$ cat config.mk
export PLATFORM = ihp-sg13g2
export DESIGN_NAME = down_counter_nbit
export DESIGN_NICKNAME = d
export VERILOG_FILES = /design/src/rtl/down_counter_nbit.sv
export SDC_FILE = /design/constraint.sdc
export NUM_CORES = 1
export LEC_CHECK = 0
export ABC_AREA = 1
export BUFFER_PORTS_ARGS = -buffer_cell sg13g2_buf_2
export CAP_MARGIN = 20
export CELL_PAD_IN_SITES_DETAIL_PLACEMENT = 0
export CELL_PAD_IN_SITES_GLOBAL_PLACEMENT = 2
export CORE_AREA = 24 24 87 90
export DETAILED_ROUTE_END_ITERATION = 16
export DIE_AREA = 0 0 111 114
export PLACE_DENSITY_LB_ADDON = 0.1
export SLEW_MARGIN = 20
export SYNTH_ARGS = -nofsm -noshare
export SYNTH_HDL_FRONTEND = slang
export SYNTH_SLANG_ARGS = --single-unit
$ cat constraint.sdc
create_clock -name clk -period 2.1 [get_ports clk]
set_input_delay 0.21 -clock clk [delete_from_list [all_inputs] [get_ports clk]]
set_output_delay 0.21 -clock clk [all_outputs]
set_load 0.01 [all_outputs]
$ cat src/rtl/down_counter_nbit.sv
// Parameterized binary down counter with parallel load, count enable, and wrap or one-shot terminal handling.
// q, tc and done are all registered, so no input reaches an output combinationally.
module down_counter_nbit #(
  parameter int WIDTH = 4
) (
  input  logic             clk,
  input  logic             rst,
  input  logic             en,
  input  logic             load,
  input  logic [WIDTH-1:0] load_val,
  input  logic             mode,
  output logic [WIDTH-1:0] q,
  output logic             tc,
  output logic             done,
  output logic             o_dbg_state
);

  typedef enum logic {
    ST_RUN  = 1'b0,
    ST_HALT = 1'b1
  } state_t;

  localparam logic [WIDTH-1:0] MAX = '1;
  localparam logic [WIDTH-1:0] ONE = {{(WIDTH-1){1'b0}}, 1'b1};

  state_t           r_state;
  logic [WIDTH-1:0] r_q;
  logic             r_tc;
  logic             r_done;

  // Edge priority is reset, then load, then counting; load also clears any pending terminal pulse.
  always_ff @(posedge clk or posedge rst) begin
    if (rst) begin
      r_state <= ST_RUN;
      r_q     <= '0;
      r_tc    <= 1'b0;
      r_done  <= 1'b0;
    end else if (load) begin
      r_state <= ST_RUN;
      r_q     <= load_val;
      r_tc    <= 1'b0;
      r_done  <= 1'b0;
    end else begin
      case (r_state)
        ST_RUN: begin
          r_tc <= 1'b0;
          if (en) begin
            if (r_q != '0) begin
              r_q <= r_q - ONE;
            end else if (!mode) begin
              r_q  <= MAX;
              r_tc <= 1'b1;
            end else begin
              // One-shot terminal: count stays at zero until a load or reset.
              r_tc    <= 1'b1;
              r_done  <= 1'b1;
              r_state <= ST_HALT;
            end
          end
        end
        ST_HALT: begin
          r_tc <= 1'b0;
        end
        default: begin
          r_state <= ST_RUN;
          r_tc    <= 1'b0;
        end
      endcase
    end
  end

  assign q           = r_q;
  assign tc          = r_tc;
  assign done        = r_done;
  assign o_dbg_state = r_state;

endmodule

==> results of run 1 <==
-- cell usage after synthesis (all sizes together) --
library cell / instances
inv: 7
nor2: 4
o21ai: 4
a21oi: 1
xnor2: 1
buf: 1
nand3: 5
nand4: 1
nor2b: 2
dfrbpq: 7
nand2: 18
xor2: 1
nor3: 1
-- metrics by stage --
stage          hold slack, ns  worst slack (ns)  instance area, um2  std cells  power [mW]
2_1_floorplan           0.294              1.25                 724         53       0.263
3_3_place_gp            0.301              1.16                 853         68       0.296
3_5_place_dp            0.303              1.11                 853         68       0.294
4_1_cts                 0.247              1.09                 885         72       0.358
5_1_grt                 0.245             0.995                 885         72       0.373
6_report                0.252              1.11                 885         72       0.351
-- cells by family after synthesis --
group                     after synthesis  share of synthesized area
DFF                                     7                      0.474
xor gates and xnor gates                2                     0.0401
and+or+nand+nor                        31                      0.351
buffers and inverters                   8                     0.0727
AOI/OAI and AO/OA                       5                     0.0627
-- area by class of cell --
cell class,count,share of cell area
Clock inverter,1,0.00615
Multi-Input combinational cell,38,0.371
Timing Repair Buffer,16,0.162
Clock buffer,3,0.0307
Inverter,7,0.0430
Sequential cell,7,0.387
-- routing by layer --
| metal | track usage | vias up | wire length [um] |
|---|---|---|---|
| Metal2 | 0.0540 | 154 | 1000 |
| Metal1 | - | 210 | - |
| Metal5 | 0 | - | 0 |
| Metal4 | 0 | 0 | 8 |
| Metal3 | 0.0315 | 2 | 705 |
-- sequential cells by signal, indices dropped and copies added, names as in the netlist --
signal / flops
tc: 1
o_dbg_state: 1
q: 4
done: 1
-- worst register-to-register path, stage delays in order, from the launching register on --
cell and delay (ns):
dfrbpq_1 0.23, nor2_2 0.12, nand4_1 0.24, nand2_2 0.13
nand2_2 0.08, nand2_1 0.05, nand2_1 0.04
-- path summary, 6_finish.rpt --
kind	depth (start not counted)	to	slack (ns)
max in group asynchronous	2	tc$_DFF_PP0_	1.64
min in group asynchronous	2	q[0]$_DFFE_PP0P_	0.43
min	3	o_dbg_state$_DFF_PP0_	0.25
min reg2reg	2	done$_DFFE_PP0P_	0.31
max	6	q[2]$_DFFE_PP0P_	1.11
max reg2reg	6	q[2]$_DFFE_PP0P_	1.11
-- where the power goes --
part | total (mW) | internal, mW | switching (mW)
Clock | 0.0621 | 0.0297 | 0.0323
Combinational | 0.0732 | 0.0342 | 0.0390
Sequential | 0.216 | 0.203 | 0.0127
==> flow_metrics.env, run 1 <==
export IMPL_status="finished, final reports clean"
export IMPL_wl_um=1720
export IMPL_diodes=0
export IMPL_timing_critical_path_slowest_stage_cell="nand4_1"
export IMPL_yosys_area_top_type="dfrbpq_1"
export IMPL_syn2layout_area_growth_pct=22.3
export IMPL_grt_max_degree=8
export IMPL_fin_skew_ns=0.00632
export IMPL_avgSynthCellArea_um2=13.7
export IMPL_netlist_instances=53
export IMPL_final_cell_mix="18 x buf_2, 16 x nand2_1, 8 x inv_1"
export IMPL_die_w_um=111
export IMPL_overflow=0
export IMPL_startpoint_type="register"
export IMPL_setup_violations_final=0
export IMPL_cts_sinks=7
export IMPL_critPathRequiredTime_ns=2.14
export IMPL_slowest_delay_ns=0.24
export IMPL_min_from="en"
export IMPL_report_final_slew_viol_count=0
export IMPL_multi_input_area_um2=328
export IMPL_wire_per_inst_um=23.8
export IMPL_groute_usage_overall=0.0206
export IMPL_cp_cell_sequence="nor2_2 > nand4_1 > nand2_2 > nand2_2 > nand2_1 > nand2_1"
export IMPL_ys_ff_latch=7
export IMPL_ant_nets=0
export IMPL_drtIter0Drc=22
export IMPL_netlist_area_um2=724
export IMPL_fmax_mhz=1010
export IMPL_tns_ns=0
export IMPL_cts_resized=0
export IMPL_finalCritPeriodShare=0.474
export IMPL_start_util=0.190
export IMPL_synth_nets=62
export IMPL_tightest_slew_ns=0.241
export IMPL_crit_buf_inv=0
export IMPL_rows=16
export IMPL_startpoint="q[0]$_DFFE_PP0P_"
export IMPL_ys_types=15
export IMPL_synth_top_area_share=0.474
export IMPL_hold_viol=0
export IMPL_cts_buffers=3
export IMPL_dp_hpwl_um=1440
export IMPL_grt_pass1_vias=415
export IMPL_n_fill_cell=286
export IMPL_endpoint_kind="register"
export IMPL_synth_area_top_cells="dfrbpq_1 47%, nand2_1 16%, nand3_1 6.3%"
export IMPL_die_area_um2=12700
export IMPL_route_vias_total=366
export IMPL_nets=82
export IMPL_htree_levels=1
export IMPL_seq_area_um2=343
export IMPL_drc=0
export IMPL_io_buffers=15
export IMPL_layout_commonest_cell="buf_2"
export IMPL_nWellTaps=0
export IMPL_die_y_um=114
export IMPL_rsz0062_at_grt="false"
export IMPL_seq_area_frac_synth=0.474
export IMPL_clockBufferDepth=2
export IMPL_utilization=0.233
export IMPL_finalCriticalPeriod_ns=0.995
export IMPL_layout_drive_gt1_share=0.292
export IMPL_drtPass1Iterations=2
export IMPL_via_per_inst=5.08
export IMPL_gp_congestion=0.483
export IMPL_slew_headroom=0.904
export IMPL_postCtsSetupRepairBufs=0
export IMPL_r2r_start="q[0]$_DFFE_PP0P_"
export IMPL_yosysWarningCount=1
export IMPL_clk_pin_slew_ns=0.05
export IMPL_cts_tree="built"
export IMPL_max_cap_viol_count=0
export IMPL_pin_count=16
export IMPL_power_density_nw_per_um2=396
export IMPL_critical_path_class="register to register"
export IMPL_cts_root_buffer="buf_2"
export IMPL_drv_fanout=0
export IMPL_critPathArrivalTime_ns=1.03
export IMPL_grt_first_pass_wirelength_um=2700
export IMPL_min_path_type="input pin to register"
export IMPL_clk_latency_ns=0.15
export IMPL_antenna_found_initial=0
export IMPL_core_area_um2=3800
export IMPL_postCtsHoldBufs=0
export IMPL_leakage_nw=182
export IMPL_cp_top_family="simple AND/OR/NAND/NOR gates"
export IMPL_cp_max_fo=5
export IMPL_ir_drop_v=0.00163
No activity file was read; power rests on OpenSTA's default activity.
==> run 2: changes to the inputs <==
- ABC_AREA: 1 -> 0
- clock period: 2.1 -> 0.9 ns (I/O delays scaled with it)
==> run 2 against run 1 <==
Against the previous run:
- die area unchanged
- first-iteration DRC count decreased by 77%
- cell area decreased by 1.2%
- highest routed layer is now Metal3
==> flow_metrics.env, run 2 <==
export IMPL_status="finished, final reports clean"
export IMPL_synth_top_cells_by_count="7 x dfrbpq_1, 6 x nor2_1, 4 x o21ai_1"
export IMPL_ir_drop_v=0.00459
export IMPL_yosys_area_top_type="dfrbpq_1"
export IMPL_clk_pin_slew_ns=0.05
export IMPL_critPathArrivalTime_ns=0.88
export IMPL_worst_hold_path_endpoint="q[3]$_DFFE_PP0P_"
export IMPL_r2r_slack_ns=0.07
export IMPL_htree_levels=1
export IMPL_grt_pass1_vias=384
export IMPL_cts_tree="built"
export IMPL_synth_compound_area_frac=0.129
export IMPL_leakage_nw=184
export IMPL_wire_per_inst_um=26.0
export IMPL_drtPass1Iterations=2
export IMPL_netlist_instances=39
export IMPL_postCtsHoldBufs=0
export IMPL_drv_fanout=0
export IMPL_synth_simple_gate_area_frac=0.234
export IMPL_gp_congestion=0.500
export IMPL_finalCritPeriodShare=0.928
export IMPL_cts_root_buffer="buf_2"
export IMPL_fmax_mhz=1200
export IMPL_avgSynthCellArea_um2=16.9
export IMPL_overflow=0
export IMPL_synth_top_area_share=0.519
export IMPL_via_per_inst=5.48
export IMPL_startpoint="q[0]$_DFFE_PP0P_"
export IMPL_slowest_delay_ns=0.19
export IMPL_synth_comb_area_leader="simple AND/OR/NAND/NOR gates"
export IMPL_r2r_end="q[1]$_DFFE_PP0P_"
export IMPL_synth_nets=48
export IMPL_startpoint_type="register"
export IMPL_min_from="load_val[3]"
export IMPL_synthMuxAreaShare=0.0824
export IMPL_synth_xor_area_frac=0
export IMPL_antenna_found_initial=0
export IMPL_crit_buf_inv=0
export IMPL_tightest_slew_ns=0.218
export IMPL_power_density_nw_per_um2=816
export IMPL_grt_first_pass_wirelength_um=2460
export IMPL_ys_ff_latch=7
export IMPL_pin_count=16
export IMPL_clk_latency_ns=0.15
export IMPL_netlist_area_um2=660
export IMPL_final_cell_mix="18 x buf_2, 7 x buf_1, 6 x nor2_1, 6 x dfrbpq_1"
export IMPL_drtIter0Drc=5
export IMPL_dp_hpwl_um=1320
export IMPL_wl_um=1660
export IMPL_synth_area_top_cells="dfrbpq_1 52%, mux2_1 8.2%, nor2_1 6.6%"
export IMPL_rows=16
export IMPL_max_cap_viol_count=0
export IMPL_die_w_um=111
export IMPL_ys_types=15
export IMPL_cts_buffers=3
export IMPL_synthFlopType="dfrbpq_1"
export IMPL_drc=0
export IMPL_critical_path_class="register to register"
export IMPL_nWellTaps=0
export IMPL_io_buffers=15
export IMPL_min_path_type="input pin to register"
export IMPL_diodes=0
export IMPL_layout_drive_gt1_share=0.328
export IMPL_die_y_um=114
export IMPL_critPathRequiredTime_ns=0.94
export IMPL_cp_cell_sequence="nand2b_2 > or3_1 > o21ai_1 > mux2_1"
export IMPL_grt_max_degree=9
export IMPL_timing_critical_path_slowest_stage_cell="dfrbpq_2"
export IMPL_hold_viol=0
export IMPL_report_final_slew_viol_count=0
export IMPL_clockBufferDepth=2
export IMPL_ant_nets=0
export IMPL_start_util=0.174
export IMPL_reg2reg_depth=4
export IMPL_cp_max_fo=4
export IMPL_largest_reg_flops=4
export IMPL_fin_skew_ns=0.00615
export IMPL_yosysMostFrequentCell="dfrbpq_1"
export IMPL_setup_violations_final=0
export IMPL_die_area_um2=12700
export IMPL_endpoint_kind="register"
export IMPL_power_total_uw=714
export IMPL_nets=74
export IMPL_tns_ns=0
export IMPL_cts_sinks=7
export IMPL_holdPathStages=3
export IMPL_seq_area_frac_synth=0.519
export IMPL_layout_commonest_cell="buf_2"
export IMPL_cp_top_family="simple AND/OR/NAND/NOR gates"
export IMPL_syn2layout_area_growth_pct=32.4
export IMPL_yosysWarningCount=1
export IMPL_core_area_um2=3800
export IMPL_r2r_start="q[0]$_DFFE_PP0P_"
export IMPL_groute_usage_overall=0.0193
export IMPL_route_vias_total=351
export IMPL_finalCriticalPeriod_ns=0.835
export IMPL_slew_headroom=0.913
==> run 2: layout make-up <==
cell class,count,area (um2)
fill,283,2930
sequential,7,345
multi-input combinational,28,294
timing repair buffer,22,187
clock buffer,3,27.2
inverter,3,16.3
clock inverter,1,5.44
==> run 2: metrics by stage <==
step / setup WS (ns) / cell area (um2) / utilization / std cells / hold WS, ns
6_report: 0.0651 / 875 / 0.230 / 64 / 0.113
5_1_grt: -0.00560 / 875 / 0.230 / 64 / 0.103
4_1_cts: 0.0372 / 851 / 0.224 / 61 / 0.109
3_5_place_dp: 0.0620 / 818 / 0.215 / 57 / 0.277
3_3_place_gp: 0.0475 / 818 / 0.215 / 57 / 0.273
2_1_floorplan: 0.0672 / 660 / - / 39 / 0.202
==> run 2: timing repair <==
action,CTS,global route
setup endpoints to repair,0,1
resized for setup,0,1
setup buffers,0,3
==> run 2: cells by family (layout without fill, tap and decap cells) <==
| logic type | count (synthesis) | count (layout) |
|---|---|---|
| simple gates | 16 | 16 |
| compound gates | 9 | 9 |
| flops | 7 | 7 |
| buf+inv | 4 | 29 |
| mux | 3 | 3 |
==> run 2: how the worst max path moves through the flow <==
stage | to | slack (ns) | cells past startpoint
after floorplan | q[2]$_DFFE_PP0P_ | 0.07 | 4
after global placement | q[1]$_DFFE_PP0P_ | 0.05 | 4
after detailed placement | q[1]$_DFFE_PP0P_ | 0.06 | 4
after CTS | q[1]$_DFFE_PP0P_ | 0.04 | 4
after global routing | q[1]$_DFFE_PP0P_ | -0.006 | 4
final | q[1]$_DFFE_PP0P_ | 0.07 | 4
==> run 2: worst reg2reg max path, stage by stage (launching register included) <==
cell      delay (ns)
dfrbpq_2        0.19
nand2b_2        0.12
or3_1           0.19
o21ai_1         0.11
mux2_1          0.11
==> run 2: layer usage <==
metal / global-route usage / wire [um] / up-vias
Metal1: - / - / 192
Metal2: 0.0355 / 737 / 159
Metal3: 0.0406 / 924 / 0
Metal5: 0 / 0 / -
Metal4: 0 / 0 / 0
==> run 2: report_power, final <==
group | internal [mW] | switching [mW]
clock network | 0.0692 | 0.0745
registers | 0.444 | 0.0186
logic | 0.0577 | 0.0497
==> run 3: changes to the inputs <==
- CORE_AREA: 24 24 87 90 -> 35 35 98 101
- DIE_AREA: 0 0 111 114 -> 0 0 133 136
- SETUP_SLACK_MARGIN: not set -> 0.3
- clock period: 0.9 -> 1 ns (I/O delays scaled with it)
==> run 3 against run 2 <==
Against the previous run:
- combinational power decreased by 5%
- total power decreased by 8.8%
- non-clock buffer count increased by 1
- via count decreased by 0.85%
- maximum frequency increased by 3.2%
- cell area increased by 3.1%
- sequential share of layout area decreased by 0.99 points
- cell count increased by 1.6%
- register-to-register slack improved by 0.13 ns
- wire length increased by 10%
==> flow_metrics.env, run 3 (synthesis gave the netlist of run 2 again) <==
export IMPL_drtPass1Iterations=2
export IMPL_cts_sinks=7
export IMPL_busiest_layer="Metal2"
export IMPL_fmax_mhz=1240
export IMPL_ant_nets=0
export IMPL_syn2layout_area_growth_pct=36.5
export IMPL_report_final_slew_viol_count=0
export IMPL_leakage_nw=180
export IMPL_drtIter0Drc=1
export IMPL_critPathArrivalTime_ns=0.85
export IMPL_status="finished, final reports clean"
export IMPL_startpoint_type="register"
export IMPL_groute_usage_overall=0.0143
export IMPL_core_area_um2=3800
export IMPL_clockBufferDepth=2
export IMPL_wl_um=1830
export IMPL_grt_max_degree=8
export IMPL_internal_power_uw=518
export IMPL_hold_viol=0
export IMPL_min_path_type="input pin to register"
export IMPL_dp_hpwl_um=1490
export IMPL_cts_buffers=3
export IMPL_endpoint="q[2]$_DFFE_PP0P_"
export IMPL_power_density_nw_per_um2=722
export IMPL_start_util=0.174
export IMPL_r2r_start="q[0]$_DFFE_PP0P_"
export IMPL_max_cap_viol_count=0
export IMPL_via_per_inst=5.35
export IMPL_endpoint_kind="register"
export IMPL_fin_skew_ns=0.00591
export IMPL_layout_commonest_cell="buf_2"
export IMPL_pin_count=16
export IMPL_clk_latency_ns=0.15
export IMPL_critPathRequiredTime_ns=1.04
export IMPL_pwr_share_clk=0.199
export IMPL_r2r_end="q[2]$_DFFE_PP0P_"
export IMPL_clk_pin_slew_ns=0.05
export IMPL_r2r_slack_ns=0.19
export IMPL_htree_levels=1
export IMPL_route_vias_total=348
export IMPL_die_y_um=136
export IMPL_grt_use_metal2=0.0294
export IMPL_grt_pass1_vias=375
export IMPL_io_buffers=15
export IMPL_power_switching_uw=133
export IMPL_nWellTaps=0
export IMPL_die_area_um2=18100
export IMPL_startpoint="q[0]$_DFFE_PP0P_"
export IMPL_grt_first_pass_wirelength_um=2610
export IMPL_finalCriticalPeriod_ns=0.809
export IMPL_cp_max_fo=4
export IMPL_finalCritPeriodShare=0.809
export IMPL_diodes=0
export IMPL_drc=0
export IMPL_die_w_um=133
export IMPL_fin_cells=65
export IMPL_use_metal4=0
export IMPL_antenna_found_initial=0
export IMPL_drv_fanout=0
export IMPL_layout_drive_gt1_share=0.385
export IMPL_cts_tree="built"
export IMPL_nets=75
export IMPL_power_total_uw=651
export IMPL_final_cell_mix="19 x buf_2, 7 x buf_1, 6 x nor2_1"
export IMPL_overflow=0
export IMPL_wire_per_inst_um=28.2
export IMPL_p_seq_frac=0.644
export IMPL_gp_congestion=0.482
export IMPL_swShare=0.204
export IMPL_metal3_usage=0.0278
export IMPL_setup_violations_final=0
export IMPL_dp_cells=55
export IMPL_critical_path_class="register to register"
export IMPL_rows=16
export IMPL_cts_root_buffer="buf_2"
export IMPL_comb_power_share=0.157
export IMPL_rsz0062_at_grt="true"
export IMPL_tns_ns=0
export IMPL_largest_reg_flops=4
export IMPL_n_fill_cell=290
export IMPL_tightest_slew_ns=0.208
export IMPL_slew_headroom=0.917
export IMPL_ir_drop_v=0.00174
export IMPL_reg2reg_depth=4
==> run 3: cell count changes in the layout (fill, tap and decap cells not counted), sizes merged <==
cell	before	now
buf	25	26
==> run 3: per-stage QoR <==
step	instance area [um2]	setup WS, ns	hold slack (ns)	util
4_1_cts	887	0.166	0.115	0.233
2_1_floorplan	662	0.178	0.212	-
3_5_place_dp	806	0.115	0.279	0.212
3_3_place_gp	806	0.0969	0.280	0.212
5_1_grt	902	0.146	0.108	0.237
6_report	902	0.191	0.119	0.237
==> run 3: power by group through the flow <==
| stage | sequential, mW | combinational (mW) | clock (mW) |
|---|---|---|---|
| floorplan | 0.424 | 0.0465 | 0 |
| global placement | 0.423 | 0.0968 | 0 |
| detailed placement | 0.422 | 0.0939 | 0 |
| CTS | 0.419 | 0.103 | 0.131 |
| global route | 0.420 | 0.115 | 0.150 |
| finish | 0.419 | 0.102 | 0.129 |
==> run 3: worst max-delay path: stages, from the launching register on <==
cell and delay, ns:
dfrbpq_2 0.19, nand2b_2 0.12, nor3_2 0.11, mux2_1 0.18
mux2_1 0.11
==> run 3: what timing repair did <==
action | CTS | global route
cloned | 0 | 0
pin swaps | 3 | 1
setup buffers | 5 | 1
hold buffers | 0 | 0
gates resized for setup | 2 | 2
endpoints found under the setup margin | 7 | 7
==> run 3: layout make-up <==
type | count | area, um2 | area share
Sequential cell | 7 | 347 | 0.384
Inverter | 3 | 16.3 | 0.0181
Clock buffer | 3 | 27.2 | 0.0302
Multi-Input combinational cell | 28 | 310 | 0.344
Timing Repair Buffer | 23 | 196 | 0.217
Clock inverter | 1 | 5.44 | 0.00604
==> run 3: how the worst min path moves through the flow <==
stage | from | end | slack, ns | depth (start not counted)
4_1_cts | load_val[3] | q[3]$_DFFE_PP0P_ | 0.11 | 3
3_5_place_dp | load_val[3] | q[3]$_DFFE_PP0P_ | 0.28 | 3
2_1_floorplan | load_val[0] | q[0]$_DFFE_PP0P_ | 0.21 | 2
3_3_place_gp | done$_DFFE_PP0P_ | done$_DFFE_PP0P_ | 0.28 | 2
6_report | load_val[3] | q[3]$_DFFE_PP0P_ | 0.12 | 3
5_1_grt | load_val[3] | q[3]$_DFFE_PP0P_ | 0.11 | 3
==> run 3: layer usage <==
metal	wire length, um	vias up	part of all wire
Metal1	-	193	-
Metal5	0	-	0
Metal2	819	153	0.45
Metal3	1010	2	0.55
Metal4	7	0	0.0038
